<file path="src/rtl/nes_pad_reader.sv">
// NES controller poller: drives latch/clock, shifts in 8 buttons, and converts
// new or auto-repeated presses into one-cycle command codes plus a chord reset pulse.
module nes_pad_reader #(
    parameter int POLL_CYC     = 833333,
    parameter int LATCH_CYC    = 600,
    parameter int HALF_CYC     = 300,
    parameter int REPEAT_DELAY = 12,
    parameter int REPEAT_RATE  = 4
) (
    input  logic       clk,
    input  logic       reset,
    input  logic       nes_data,
    output logic       nes_latch,
    output logic       nes_clk,
    output logic [3:0] button_data_out,
    output logic       nes_reset,
    output logic [7:0] buttons_raw
);

    localparam int POLL_W  = $clog2(POLL_CYC + 1);
    localparam int PH_MAX  = (LATCH_CYC > HALF_CYC) ? LATCH_CYC : HALF_CYC;
    localparam int PH_W    = $clog2(PH_MAX + 1);
    localparam int REP_MAX = (REPEAT_DELAY > REPEAT_RATE) ? REPEAT_DELAY : REPEAT_RATE;
    localparam int HOLD_W  = $clog2(REP_MAX + 1);

    typedef enum logic [2:0] {
        IDLE,
        LATCH,
        WAIT_LOW,
        PULSE,
        DONE
    } state_t;

    state_t            state_reg, state_next;
    logic [POLL_W-1:0] poll_timer_reg;
    logic [PH_W-1:0]   phase_cnt_reg, phase_cnt_next;
    logic [2:0]        bit_cnt_reg, bit_cnt_next;
    logic [7:0]        shift_reg, shift_next;
    logic              data_meta_reg, data_sync_reg;
    logic              nes_latch_reg, nes_clk_reg;
    logic [3:0]        button_data_out_reg;
    logic              nes_reset_reg;
    logic [7:0]        buttons_raw_reg;
    logic [7:0]        prev_reg;
    logic              first_poll_reg;

    logic              poll_wrap;
    logic              latch_last, half_last;
    logic              poll_done;
    logic [7:0]        pressed, new_press;
    logic [2:0]        rep_due;
    logic [7:0]        fire;
    logic [3:0]        event_code;
    logic              event_reset;

    assign poll_wrap  = (poll_timer_reg == POLL_W'(POLL_CYC - 1));
    assign latch_last = (phase_cnt_reg == PH_W'(LATCH_CYC - 1));
    assign half_last  = (phase_cnt_reg == PH_W'(HALF_CYC - 1));
    assign poll_done  = (state_reg == DONE) && !first_poll_reg;
    assign pressed    = shift_reg;
    assign new_press  = pressed & ~prev_reg;

    always_ff @(posedge clk or posedge reset) begin
        if (reset) begin
            data_meta_reg <= 1'b1;
            data_sync_reg <= 1'b1;
        end else begin
            data_meta_reg <= nes_data;
            data_sync_reg <= data_meta_reg;
        end
    end

    always_ff @(posedge clk or posedge reset) begin
        if (reset) begin
            poll_timer_reg <= '0;
        end else if (poll_wrap) begin
            poll_timer_reg <= '0;
        end else begin
            poll_timer_reg <= poll_timer_reg + POLL_W'(1);
        end
    end

    always_ff @(posedge clk or posedge reset) begin
        if (reset) begin
            state_reg     <= IDLE;
            phase_cnt_reg <= '0;
            bit_cnt_reg   <= '0;
            shift_reg     <= '0;
            nes_latch_reg <= 1'b0;
            nes_clk_reg   <= 1'b0;
        end else begin
            state_reg     <= state_next;
            phase_cnt_reg <= phase_cnt_next;
            bit_cnt_reg   <= bit_cnt_next;
            shift_reg     <= shift_next;
            nes_latch_reg <= (state_next == LATCH);
            nes_clk_reg   <= (state_next == PULSE);
        end
    end

    // A wrap that lands outside IDLE is ignored, so a late poll simply skips a period.
    always_comb begin
        state_next     = state_reg;
        phase_cnt_next = phase_cnt_reg;
        bit_cnt_next   = bit_cnt_reg;
        shift_next     = shift_reg;
        case (state_reg)
            IDLE: begin
                if (poll_wrap) begin
                    state_next     = LATCH;
                    phase_cnt_next = '0;
                    bit_cnt_next   = '0;
                end
            end
            LATCH: begin
                if (latch_last) begin
                    state_next     = WAIT_LOW;
                    phase_cnt_next = '0;
                end else begin
                    phase_cnt_next = phase_cnt_reg + PH_W'(1);
                end
            end
            WAIT_LOW: begin
                if (half_last) begin
                    shift_next[bit_cnt_reg] = ~data_sync_reg;
                    phase_cnt_next          = '0;
                    state_next              = (bit_cnt_reg == 3'd7) ? DONE : PULSE;
                end else begin
                    phase_cnt_next = phase_cnt_reg + PH_W'(1);
                end
            end
            PULSE: begin
                if (half_last) begin
                    phase_cnt_next = '0;
                    bit_cnt_next   = bit_cnt_reg + 3'd1;
                    state_next     = WAIT_LOW;
                end else begin
                    phase_cnt_next = phase_cnt_reg + PH_W'(1);
                end
            end
            DONE: begin
                state_next = IDLE;
            end
            default: begin
                state_next = IDLE;
            end
        endcase
    end

    // Per-button hold tracking for Down (bit5), Left (bit6), Right (bit7):
    // count up to the initial delay, then re-arm with the shorter repeat rate.
    generate
        for (genvar gi = 0; gi < 3; gi++) begin : g_repeat
            logic [HOLD_W-1:0] hold_cnt_reg, hold_cnt_next;
            logic [HOLD_W-1:0] hold_inc, hold_limit;
            logic              rep_active_reg, rep_active_next;
            logic              due;

            always_comb begin
                hold_inc        = hold_cnt_reg + HOLD_W'(1);
                hold_limit      = rep_active_reg ? HOLD_W'(REPEAT_RATE) : HOLD_W'(REPEAT_DELAY);
                hold_cnt_next   = hold_inc;
                rep_active_next = rep_active_reg;
                due             = 1'b0;
                if (!pressed[5+gi] || new_press[5+gi]) begin
                    hold_cnt_next   = '0;
                    rep_active_next = 1'b0;
                end else if (hold_inc == hold_limit) begin
                    hold_cnt_next   = '0;
                    rep_active_next = 1'b1;
                    due             = 1'b1;
                end
            end

            always_ff @(posedge clk or posedge reset) begin
                if (reset) begin
                    hold_cnt_reg   <= '0;
                    rep_active_reg <= 1'b0;
                end else if (poll_done) begin
                    hold_cnt_reg   <= hold_cnt_next;
                    rep_active_reg <= rep_active_next;
                end
            end

            assign rep_due[gi] = due;
        end
    endgenerate

    assign fire = new_press | {rep_due, 5'b0};

    always_comb begin
        event_code  = 4'd0;
        event_reset = 1'b0;
        if (pressed[3] && pressed[2] && !(prev_reg[3] && prev_reg[2])) begin
            event_reset = 1'b1;
        end else if (new_press[3]) begin
            event_code = 4'd7;
        end else if (new_press[0]) begin
            event_code = 4'd4;
        end else if (new_press[1]) begin
            event_code = 4'd5;
        end else if (new_press[4]) begin
            event_code = 4'd6;
        end else if (fire[5]) begin
            event_code = 4'd3;
        end else if (fire[6]) begin
            event_code = 4'd1;
        end else if (fire[7]) begin
            event_code = 4'd2;
        end
    end

    always_ff @(posedge clk or posedge reset) begin
        if (reset) begin
            button_data_out_reg <= 4'd0;
            nes_reset_reg       <= 1'b0;
            buttons_raw_reg     <= 8'd0;
            prev_reg            <= 8'd0;
            first_poll_reg      <= 1'b1;
        end else begin
            button_data_out_reg <= poll_done ? event_code : 4'd0;
            nes_reset_reg       <= poll_done && event_reset;
            if (state_reg == DONE) begin
                buttons_raw_reg <= pressed;
                prev_reg        <= pressed;
                first_poll_reg  <= 1'b0;
            end
        end
    end

    assign nes_latch       = nes_latch_reg;
    assign nes_clk         = nes_clk_reg;
    assign button_data_out = button_data_out_reg;
    assign nes_reset       = nes_reset_reg;
    assign buttons_raw     = buttons_raw_reg;

endmodule

</file>
<file path="config.mk">
export PLATFORM = ihp-sg13g2
export DESIGN_NAME = nes_pad_reader
export DESIGN_NICKNAME = d
export VERILOG_FILES = /design/src/rtl/nes_pad_reader.sv
export SDC_FILE = /design/constraint.sdc
export NUM_CORES = 1
export LEC_CHECK = 0
export ABC_AREA = 1
export BUFFER_PORTS_ARGS = -buffer_cell sg13g2_buf_2
export CAP_MARGIN = 20
export CORE_ASPECT_RATIO = 1.2
export CORE_UTILIZATION = 54
export DETAILED_ROUTE_END_ITERATION = 10
export GPL_TIMING_DRIVEN = 0
export PLACE_DENSITY = 0.81
export SLEW_MARGIN = 0
export SYNTH_ARGS = -nofsm -noshare
export SYNTH_HDL_FRONTEND = slang
export SYNTH_SLANG_ARGS = --single-unit
</file>
<file path="constraint.sdc">
create_clock -name clk -period 1.9 [get_ports clk]
set_input_delay 0.38 -clock clk [delete_from_list [all_inputs] [get_ports clk]]
set_output_delay 0.38 -clock clk [all_outputs]
set_load 0.01 [all_outputs]
</file>
* Word-level counts from Yosys, hierarchy flattened
Cells that the tools add are included.
Storage, ports and cells: register bits 77, bits of input ports 3, output and inout port bits 15, logic and storage cells 121
Operators by class: $add $sub $neg 6, $lt $le $gt $ge 2, equal/unequal tests 15, mux-type cells 48, bitwise logic cells 4, reduce and logical (&&, ||, !) cells 27
Operator list (count):
- 2-to-1 mux 4 bit | 10
- 2-to-1 mux 3 bit | 12
- 2-to-1 mux 10 bit | 3
- one-hot mux 10 bit (3 select lines) | 1
- adder 20 x 1 -> 20 bit, second input constant | 1
- equality test 20 bit, second input constant | 1
- 2-to-1 mux 20 bit | 1
- 2-to-1 mux 1 bit | 14
- adder 4 x 1 -> 4 bit, second input constant | 3
- equality test 4 bit | 3
- one-hot mux 3 bit (4 select lines) | 1
- adder 10 x 1 -> 10 bit, second input constant | 1
- equality test 10 bit, second input constant | 1
- equality test 10 x 9 -> 1 bit, second input constant | 1
- AND reduction 2 bit | 5
- equality test 3 x 2 -> 1 bit, second input constant | 3
- AND 8 bit | 1
- bitwise mux 8 bit | 1
- NOT 8 bit | 1
- OR 8 bit | 1
- nonzero test 2 bit | 4
- equality test 3 x 1 -> 1 bit, second input constant | 2
- equality test 3 bit, second input constant | 2
- logical AND 1 bit | 6
- other kinds (14) | 23

* Logic depth before layout (Yosys ltp)
Gate-level depths: netlist (run 1).
depth after elaboration 14, mapped depth 11

* Worst setup path before layout (run 1)
Ideal clock, no wire load.
path kind reg2reg, from register poll_timer_reg[2], to register poll_timer_reg[19], arrival time 1.287 ns, required time 1.781 ns, setup slack 0.494 ns, cell stages (with the launch flop) 10, cell sequence dfrbpq_1 > inv_2 > nor3_2 > nand4_1 > nor3_2 > nand4_1 > nor3_2 > nand3_1 > nand2_1 > nor2b_2
Between the ends: word-level cells in the longest chain between the ends 2
RTL lines:
- from (decl) | RTL line 35 | logic [POLL_W-1:0] poll_timer_reg;
- from (signal assigned) | RTL line 79 | poll_timer_reg <= poll_timer_reg + POLL_W'(1);
- adder 20 x 1 -> 20 bit / equality test 20 bit (equally long branches) | RTL line 79, 56
- 2-to-1 mux 20 bit (*) | RTL line 76 | end else if (poll_wrap) begin
Mark *: on every way between the ends. The rest lies on a longest branch, timed or not. A chain may end at the register's enable or synchronous reset.

* Final worst setup path (run 1)
Ends and elaborated chain as after synthesis.

==> results of run 1 <==
-- stage by stage --
stage               area (sq um)  total power, mW
CTS                         7256            3.251
floorplan                   6566            2.194
global route                7272            3.320
detailed placement          6842            2.207
finish                      7272            3.231
global placement            6711            2.201
-- cells in the mapped netlist (8+ instances only) --
cell type / instances / area (sq um)
a21oi_1: 33 / 299.4
dfrbpq_1: 76 / 3723
inv_1: 69 / 375.6
nand2_1: 55 / 399.2
nand3_1: 10 / 90.72
nand4_1: 8 / 87.09
nor2_1: 59 / 428.2
nor2b_1: 8 / 72.58
nor3_1: 26 / 235.9
nor4_1: 14 / 152.4
o21ai_1: 24 / 217.7
xnor2_1: 8 / 116.1
-- report_power, final --
part | total [mW] | internal (mW) | switching (mW)
logic | 0.0300 | 0.00569 | 0.0243
registers | 2.15 | 2.15 | 0.000428
clock network | 1.05 | 0.640 | 0.406
-- how the worst min path moves through the flow --
stage                             from                      end  slack (ns)  depth (start not counted)
2_1_floorplan  data_meta_reg$_DFF_PP1_  data_sync_reg$_DFF_PP1_        0.18                          0
3_3_place_gp   data_meta_reg$_DFF_PP1_  data_sync_reg$_DFF_PP1_        0.18                          0
3_5_place_dp   data_meta_reg$_DFF_PP1_  data_sync_reg$_DFF_PP1_        0.18                          0
4_1_cts                       nes_data  data_meta_reg$_DFF_PP1_        0.14                          2
5_1_grt                       nes_data  data_meta_reg$_DFF_PP1_        0.12                          2
6_report                      nes_data  data_meta_reg$_DFF_PP1_        0.15                          2
-- area by class of cell --
| cell class | count | share of cell area [%] |
|---|---|---|
| Multi-Input combinational cell | 270 | 33.21 |
| Clock buffer | 17 | 5.389 |
| Tie cell | 1 | 0.09980 |
| Sequential cell | 76 | 51.20 |
| Clock inverter | 4 | 0.2994 |
| Inverter | 70 | 5.289 |
| Buffer | 5 | 0.4990 |
| Timing Repair Buffer | 36 | 4.017 |
-- logic make-up after synthesis --
family                 after synthesis  synth area share [%]
XOR/XNOR                             9                 1.990
AND/OR/NAND/NOR                    199                 25.82
other                                1                0.1106
flip-flops                          76                 56.72
buffers and inverters               75                 6.385
multiplexers                         2                0.5528
AO/OA/AOI/OAI                       60                 8.429
-- critical path: stages, from the launching register on --
cell and delay (ns):
dfrbpq_1 0.22, inv_2 0.05, nor3_2 0.14, nand4_1 0.27, nor3_2 0.20, nand4_1 0.14, buf_2 0.12, nor3_2 0.15
nand3_1 0.14, nand2_1 0.06, nor2b_2 0.09
-- layer usage --
metal | global-route usage [%] | wire [um] | vias up
Metal2 | 19.11 | 5576 | 1318
Metal3 | 9.921 | 3946 | 77
Metal5 | 0 | 0 | -
Metal1 | - | - | 1547
Metal4 | 0.1520 | 392 | 0
==> results.ini, run 1 <==
[timing]
fin_skew_ns = 0.006804
fmax_mhz = 589.1
slew_headroom_pct = 86.53
hold_viol_final = 0
rsz0062_at_grt = no
setup_violations = 0
final.setup.tns_ns = 0
timing.final.crit_period_ns = 1.697
finalWorstSetupSlack_ns = 0.2025
finalCritPeriodShare_pct = 89.34
worstMarginPinSlew_ns = 0.3377
whs_ns = 0.1516
final-max-slew-violation-count = 0
drv_fanout = 1

[run_status]
failed_checks = max-fanout violations
outcome = finished, violations left

[placement]
dpl_worst_slack_ns = 0.1740
dpl.hpwl_um = 7627
placed_cells = 456
io_buffers = 16
gp_congestion = 0.4454

[cts]
cts_resized = 0
ctsHoldBuffers = 0
root_buffer = buf_4
cts_tree = done
htreeDepth = 4
cts.clk_slew.worst_paths_ns = 0.03
clock_sinks = 76
clockBufferDepth = 2
cts_made_buffers = 17
clk_latency_ns = 0.34
postCtsSetupBuffers = 0

[critical_path]
r2r_start = poll_timer_reg[2]$_DFF_PP0_
worstSetupPathType = flop to flop
worstSetupStartpoint = poll_timer_reg[2]$_DFF_PP0_
reg2reg_depth = 10
r2r_slack_ns = 0.20
path_max_fanout = 5
endpoint = poll_timer_reg[19]$_DFF_PP0_
worst_r2r_endpoint = poll_timer_reg[19]$_DFF_PP0_
critPathRequiredTime_ns = 2.12
cp-start-kind = flop
cp.arrival_ns = 1.91
worstSetupEndpointType = flop

[die]
die_w_um = 135.7
dieHeight_um = 155.8
ios = 18
dieArea_sq_um = 21130
start_util_pct = 55.84
n_tap_cell = 0
num_rows = 31
core_area_sq_um = 11760

[detailed_routing]
drtAntennaViolNets = 0
first_pass_iters = 4
viasPerCell = 6.142
routed_wl_um = 9915
vias = 2942
drc = 0
drt_first_iter_violations = 224
wl_per_cell_um = 20.70

[logic_synthesis]
syn_area_sq_um = 6564
avgSynthCellArea_sq_um = 15.56
ys.flop_type = dfrbpq_1
yosys_warnings = 1
syn-num-nets = 425
ys_ff_latch = 76
ys_types = 26
synth_sequential_area_ratio_pct = 56.72
synth_cells = 422

[grt]
grt_usage_pct = 7.049
grt_overflow = 0
antenna_found_initial = 0
grt_max_degree = 17
grt_pass1_wl_um = 16800
first_global_vias = 2904

[layout]
largest_register_ffs = 20
multi_input_area_sq_um = 2415
mostFrequentLayoutCells = dfrbpq_1, inv_1, nor2_1, nand2_1, a21oi_1
fin_util_pct = 61.86
layout-drive-gt1-share_pct = 8.559
area_delta_synth_final_pct = 10.78
fill_cells = 584
n_antenna_cell = 0
final_nets = 480
final_common_cell = dfrbpq_1
register_area_sq_um = 3723
instances_no_fill = 479

[flow_run]
maxCapViolCount = 0

[power_and_ir_drop]
p_per_area_nw_per_um2 = 444.4
vdd_ir_drop_max_uv = 3057
p_leak_nw = 319.3

[hold_path]
hold_path_class = input pin to flop

Power figures use the tool's default switching activity.
==> run 2, diff against run 1 <==
--- a/config.mk
+++ b/config.mk
@@ -8,7 +8,6 @@
 export ABC_AREA = 1
 export BUFFER_PORTS_ARGS = -buffer_cell sg13g2_buf_2
 export CAP_MARGIN = 20
-export CORE_ASPECT_RATIO = 1.2
 export CORE_UTILIZATION = 54
 export DETAILED_ROUTE_END_ITERATION = 10
 export GPL_TIMING_DRIVEN = 0
==> run 2 against run 1 <==
Effect of this change: the run still ends with max-fanout violations unresolved; maximum frequency rose by 1.0%; clock skew rose by 0.0041 ns; utilization rose by 0.68 points; die area fell by 0.15%.
==> results.ini, run 2 (synthesis results as in run 1) <==
[run_status]
outcome = finished, violations left
failed_checks = max-fanout violations

[timing]
fmax_mhz = 595.1
fin_skew_ns = 0.01094
final-max-slew-violation-count = 0
hold_viol_final = 0
finalCritPeriodShare_pct = 88.44
worstMarginPinSlew_ns = 0.3355
timing.final.crit_period_ns = 1.680
drv_fanout = 1
setup_violations = 0
slew_headroom_pct = 86.62
final.setup.tns_ns = 0
rsz0062_at_grt = no

[placement]
placed_cells = 456
gp_congestion = 0.4596
io_buffers = 16
dpl.hpwl_um = 7617

[detailed_routing]
drc = 0
drt_first_iter_violations = 172
routed_wl_um = 10040
wl_per_cell_um = 20.96
first_pass_iters = 4
drtAntennaViolNets = 0
viasPerCell = 6.067
vias = 2906

[cts]
clock_sinks = 76
cts_made_buffers = 17
clockBufferDepth = 2
htreeDepth = 4
ctsHoldBuffers = 0
cts_tree = done
cts.clk_slew.worst_paths_ns = 0.03
root_buffer = buf_4
clk_latency_ns = 0.33

[grt]
grt_overflow = 0
grt_max_degree = 17
antenna_found_initial = 0
grt_pass1_wl_um = 16870
first_global_vias = 2915
grt_usage_pct = 6.836

[flow_run]
maxCapViolCount = 0

[die]
n_tap_cell = 0
start_util_pct = 56.43
ios = 18
die_w_um = 145.3
core_area_sq_um = 11630
dieArea_sq_um = 21100
dieHeight_um = 145.3
num_rows = 28

[critical_path]
critPathRequiredTime_ns = 2.11
worstSetupPathType = flop to flop
path_max_fanout = 5
cp.arrival_ns = 1.89
crit_chain = inv_2 -> nor3_2 -> nand4_1 -> nor3_2 -> nand4_1 -> buf_2 -> nor3_2 -> nand3_1 -> nand2_1 -> nor2b_2
crit_path_frequent_cell = nor3_2
slowest_stage = nand4_1
cp-start-kind = flop
slowest_delay_ns = 0.25
worstSetupEndpointType = flop

[layout]
mostFrequentLayoutCells = dfrbpq_1, inv_1, nor2_1, nand2_1, a21oi_1
fill_cells = 585
area_delta_synth_final_pct = 10.83
n_antenna_cell = 0
final_nets = 480
largest_register_ffs = 20
final_common_cell = dfrbpq_1
instances_no_fill = 479
layout-drive-gt1-share_pct = 8.977

[hold_path]
hold_path_class = input pin to flop

[power_and_ir_drop]
vdd_ir_drop_max_uv = 3709
p_leak_nw = 308.4
p_per_area_nw_per_um2 = 442.2
p_total_mw = 3.218

==> run 2: cell count changes in the layout (fill, tap and decap cells not counted) <==
cell	delta
buf_1	-2
buf_2	+2
==> run 2: layout make-up <==
cell class / instances / area [sq um] / area share [%]
Sequential cell: 76 / 3723 / 51.17
Multi-Input combinational cell: 270 / 2415 / 33.19
Clock buffer: 17 / 391.9 / 5.387
Inverter: 70 / 384.7 / 5.287
Timing Repair Buffer: 36 / 295.7 / 4.065
Buffer: 5 / 36.29 / 0.4988
Clock inverter: 4 / 21.77 / 0.2993
Tie cell: 1 / 7.258 / 0.09975
==> run 2: metal layers <==
| layer | wire, um | vias up | GRT usage (%) |
|---|---|---|---|
| Metal5 | 14 | - | 0 |
| Metal4 | 205 | 2 | 0 |
| Metal3 | 4169 | 50 | 10.27 |
| Metal2 | 5651 | 1310 | 18.05 |
| Metal1 | - | 1544 | - |
==> run 2: critical path, delay by kind of cell, from the launching register on <==
family	cells	cell delay, ns
buffers and inverters	2	0.17
DFF	1	0.23
and+or+nand+nor	8	1.16
==> run 2: path summary, 6_finish.rpt <==
| kind | slack [ns] | cells after the start | from | endpoint |
|---|---|---|---|---|
| setup / recovery | 0.22 | 10 | poll_timer_reg[2]$_DFF_PP0_ | poll_timer_reg[19]$_DFF_PP0_ |
| hold / removal | 0.15 | 2 | nes_data | data_meta_reg$_DFF_PP1_ |
| setup reg to reg | 0.22 | 10 | poll_timer_reg[2]$_DFF_PP0_ | poll_timer_reg[19]$_DFF_PP0_ |
| hold reg to reg | 0.19 | 0 | data_meta_reg$_DFF_PP1_ | data_sync_reg$_DFF_PP1_ |
| max in group asynchronous | 0.91 | 5 | reset | poll_timer_reg[14]$_DFF_PP0_ |
| min in group asynchronous | 0.39 | 3 | reset | poll_timer_reg[18]$_DFF_PP0_ |
==> run 2: through the flow <==
step | util [%] | setup WS [ns] | hold WS, ns | area [sq um]
3_5_place_dp | 58.81 | 0.1440 | 0.1878 | 6842
4_1_cts | 62.37 | 0.1045 | 0.1440 | 7256
3_3_place_gp | 57.69 | 0.2746 | 0.1855 | 6711
6_report | 62.54 | 0.2196 | 0.1503 | 7276
2_1_floorplan | - | 0.4940 | 0.1836 | 6566
5_1_grt | 62.54 | 0.008966 | 0.1110 | 7276
==> run 2: where the power goes <==
group          switching [mW]  internal (mW)
sequential           0.000455           2.15
combinational          0.0245        0.00570
clock                   0.393          0.639
==> run 2: timing repair <==
action	CTS	global route
setup endpoints to repair	0	6
hold endpoints to repair	0	0
setup buffers	0	2
resized for setup	0	2
==> run 3, diff against run 2 <==
--- a/config.mk
+++ b/config.mk
@@ -6,12 +6,12 @@
 export NUM_CORES = 1
 export LEC_CHECK = 0
 export ABC_AREA = 1
-export BUFFER_PORTS_ARGS = -buffer_cell sg13g2_buf_2
+export BUFFER_PORTS_ARGS = -buffer_cell sg13g2_buf_4
 export CAP_MARGIN = 20
-export CORE_UTILIZATION = 54
+export CORE_UTILIZATION = 50
 export DETAILED_ROUTE_END_ITERATION = 10
 export GPL_TIMING_DRIVEN = 0
-export PLACE_DENSITY = 0.81
+export PLACE_DENSITY = 0.76
 export SLEW_MARGIN = 0
 export SYNTH_ARGS = -nofsm -noshare
 export SYNTH_HDL_FRONTEND = slang
==> run 3 against run 2 <==
Effect of this change: the flow still finishes with violations (max-fanout violations); wire length decreased by 1.3%; sequential power hardly changed; clock power barely moved; global-route usage down 0.28 points; largest power group unchanged; utilization down 3.6 points; highest routed layer unchanged; clock skew decreased by 0.0066 ns; non-clock buffer count is 2 higher; design area up 1.4%; cell count increased by 0.42%; setup slack better by 0.035 ns; total power up 0.53%; die area increased by 6.0%.
==> results.ini, run 3 (synthesis results as in run 1) <==
[detailed_routing]
routed_wl_um = 9912
drt-metal2-wl_um = 5370
first_pass_iters = 4
vias = 2843
metal4_length_um = 174
drc = 0
drtAntennaViolNets = 0
wl_per_cell_um = 20.61
drt_first_iter_violations = 176
wl_metal3_um = 4353
viasPerCell = 5.911

[timing]
timing.final.crit_period_ns = 1.646
setup_violations = 0
hold_viol_final = 0
worstMarginPinSlew_ns = 0.3152
fin_skew_ns = 0.004373
slew_headroom_pct = 87.43
rsz0062_at_grt = no
drv_fanout = 1
fmax_mhz = 607.7
final-max-slew-violation-count = 0
finalCritPeriodShare_pct = 86.61
final.setup.tns_ns = 0

[cts]
cts_made_buffers = 17
root_buffer = buf_4
clock_sinks = 76
ctsHoldBuffers = 0
clk_latency_ns = 0.33
htreeDepth = 4
clockBufferDepth = 2
cts_tree = done
cts.clk_slew.worst_paths_ns = 0.03

[critical_path]
worstSetupPathType = flop to flop
path_max_fanout = 8
critPathRequiredTime_ns = 2.10
slowest_delay_ns = 0.19
slowest_stage = dfrbpq_1
worstSetupEndpointType = flop
cp-start-kind = flop
crit_chain = inv_1 -> nand4_1 -> nor4_1 -> and3_1 -> buf_1 -> buf_2 -> nand2_1 -> nand2_1 -> buf_1 -> buf_2 -> nand4_1 -> o21ai_1
cp.arrival_ns = 1.85

[die]
core_area_sq_um = 12520
die_w_um = 149.6
n_tap_cell = 0
ios = 18
dieArea_sq_um = 22370
dieHeight_um = 149.6
start_util_pct = 52.42
num_rows = 29

[placement]
gp_congestion = 0.4355
place_area_sq_um = 6944
dpl.hpwl_um = 7640
io_buffers = 16

[layout]
final_common_cell = dfrbpq_1
n_antenna_cell = 0
final_cell_area_sq_um = 7377
area_delta_synth_final_pct = 12.38
final_nets = 482
fin_util_pct = 58.91
mostFrequentLayoutCells = dfrbpq_1, inv_1, nor2_1, nand2_1, a21oi_1
largest_register_ffs = 20
layout-drive-gt1-share_pct = 8.940

[power_and_ir_drop]
p_leak_nw = 364.1
p_per_area_nw_per_um2 = 438.5
vdd_ir_drop_max_uv = 3805

[grt]
grt_max_degree = 17
grt_usage_pct = 6.551
grt_pass1_wl_um = 16880
first_global_vias = 2905
grt_overflow = 0
antenna_found_initial = 0

[run_status]
failed_checks = max-fanout violations
outcome = finished, violations left

[flow_run]
maxCapViolCount = 0

[hold_path]
hold_path_class = input pin to flop

run 3: worst paths after layout:
kind / from / end / slack, ns / cells after the start
worst max-delay path: poll_timer_reg[6]$_DFF_PP0_ / phase_cnt_reg[3]$_DFFE_PP0P_ / 0.25 / 12
worst max register to register: poll_timer_reg[6]$_DFF_PP0_ / phase_cnt_reg[3]$_DFFE_PP0P_ / 0.25 / 12
worst min-delay path: nes_data / data_meta_reg$_DFF_PP1_ / 0.16 / 2
worst min register to register: data_meta_reg$_DFF_PP1_ / data_sync_reg$_DFF_PP1_ / 0.19 / 0
min in group asynchronous: reset / data_meta_reg$_DFF_PP1_ / 0.61 / 4
max in group asynchronous: reset / nes_latch$_DFF_PP0_ / 0.96 / 5
run 3: metrics by stage:
stage	setup WS [ns]	hold slack, ns	cells	power [mW]
2_1_floorplan	0.4940	0.1836	422	2.194
3_3_place_gp	0.2792	0.1855	438	2.203
3_5_place_dp	0.1315	0.1861	458	2.209
4_1_cts	0.1114	0.1524	479	3.258
5_1_grt	0.03861	0.1324	481	3.327
6_report	0.2544	0.1625	481	3.235
run 3: layout make-up:
type	instances	area [sq um]
fillers	636	5146
repair buffers	38	397.4
flip-flops and latches	76	3723
plain buffers	5	36.29
multi-input cells	270	2415
inverters	70	384.7
tie cells	1	7.258
clock buffers	17	391.9
clock inverters	4	21.77
run 3: timing repair:
action                                  CTS  global route
setup buffers                             0             2
resized for setup                         0             2
endpoints found under the setup margin    0             5
run 3: critical path: cells and delay by family, from the launching register on:
kind / cells / cell delay (ns)
simple gates: 6 / 0.68
buf+inv: 5 / 0.58
flops: 1 / 0.19
compound gates: 1 / 0.06
run 3: report_power, final:
part           switching [mW]  internal (mW)
sequential           0.000435           2.15
combinational          0.0251        0.00718
clock                   0.407          0.640
run 3: layer usage:
layer   vias up  part of all wire [%]  GRT usage [%]
Metal1     1551                     -              -
Metal2     1259                    54          16.77
Metal3       31                    44          10.10
Metal4        2                   1.8        0.06166
Metal5        -                  0.13              0
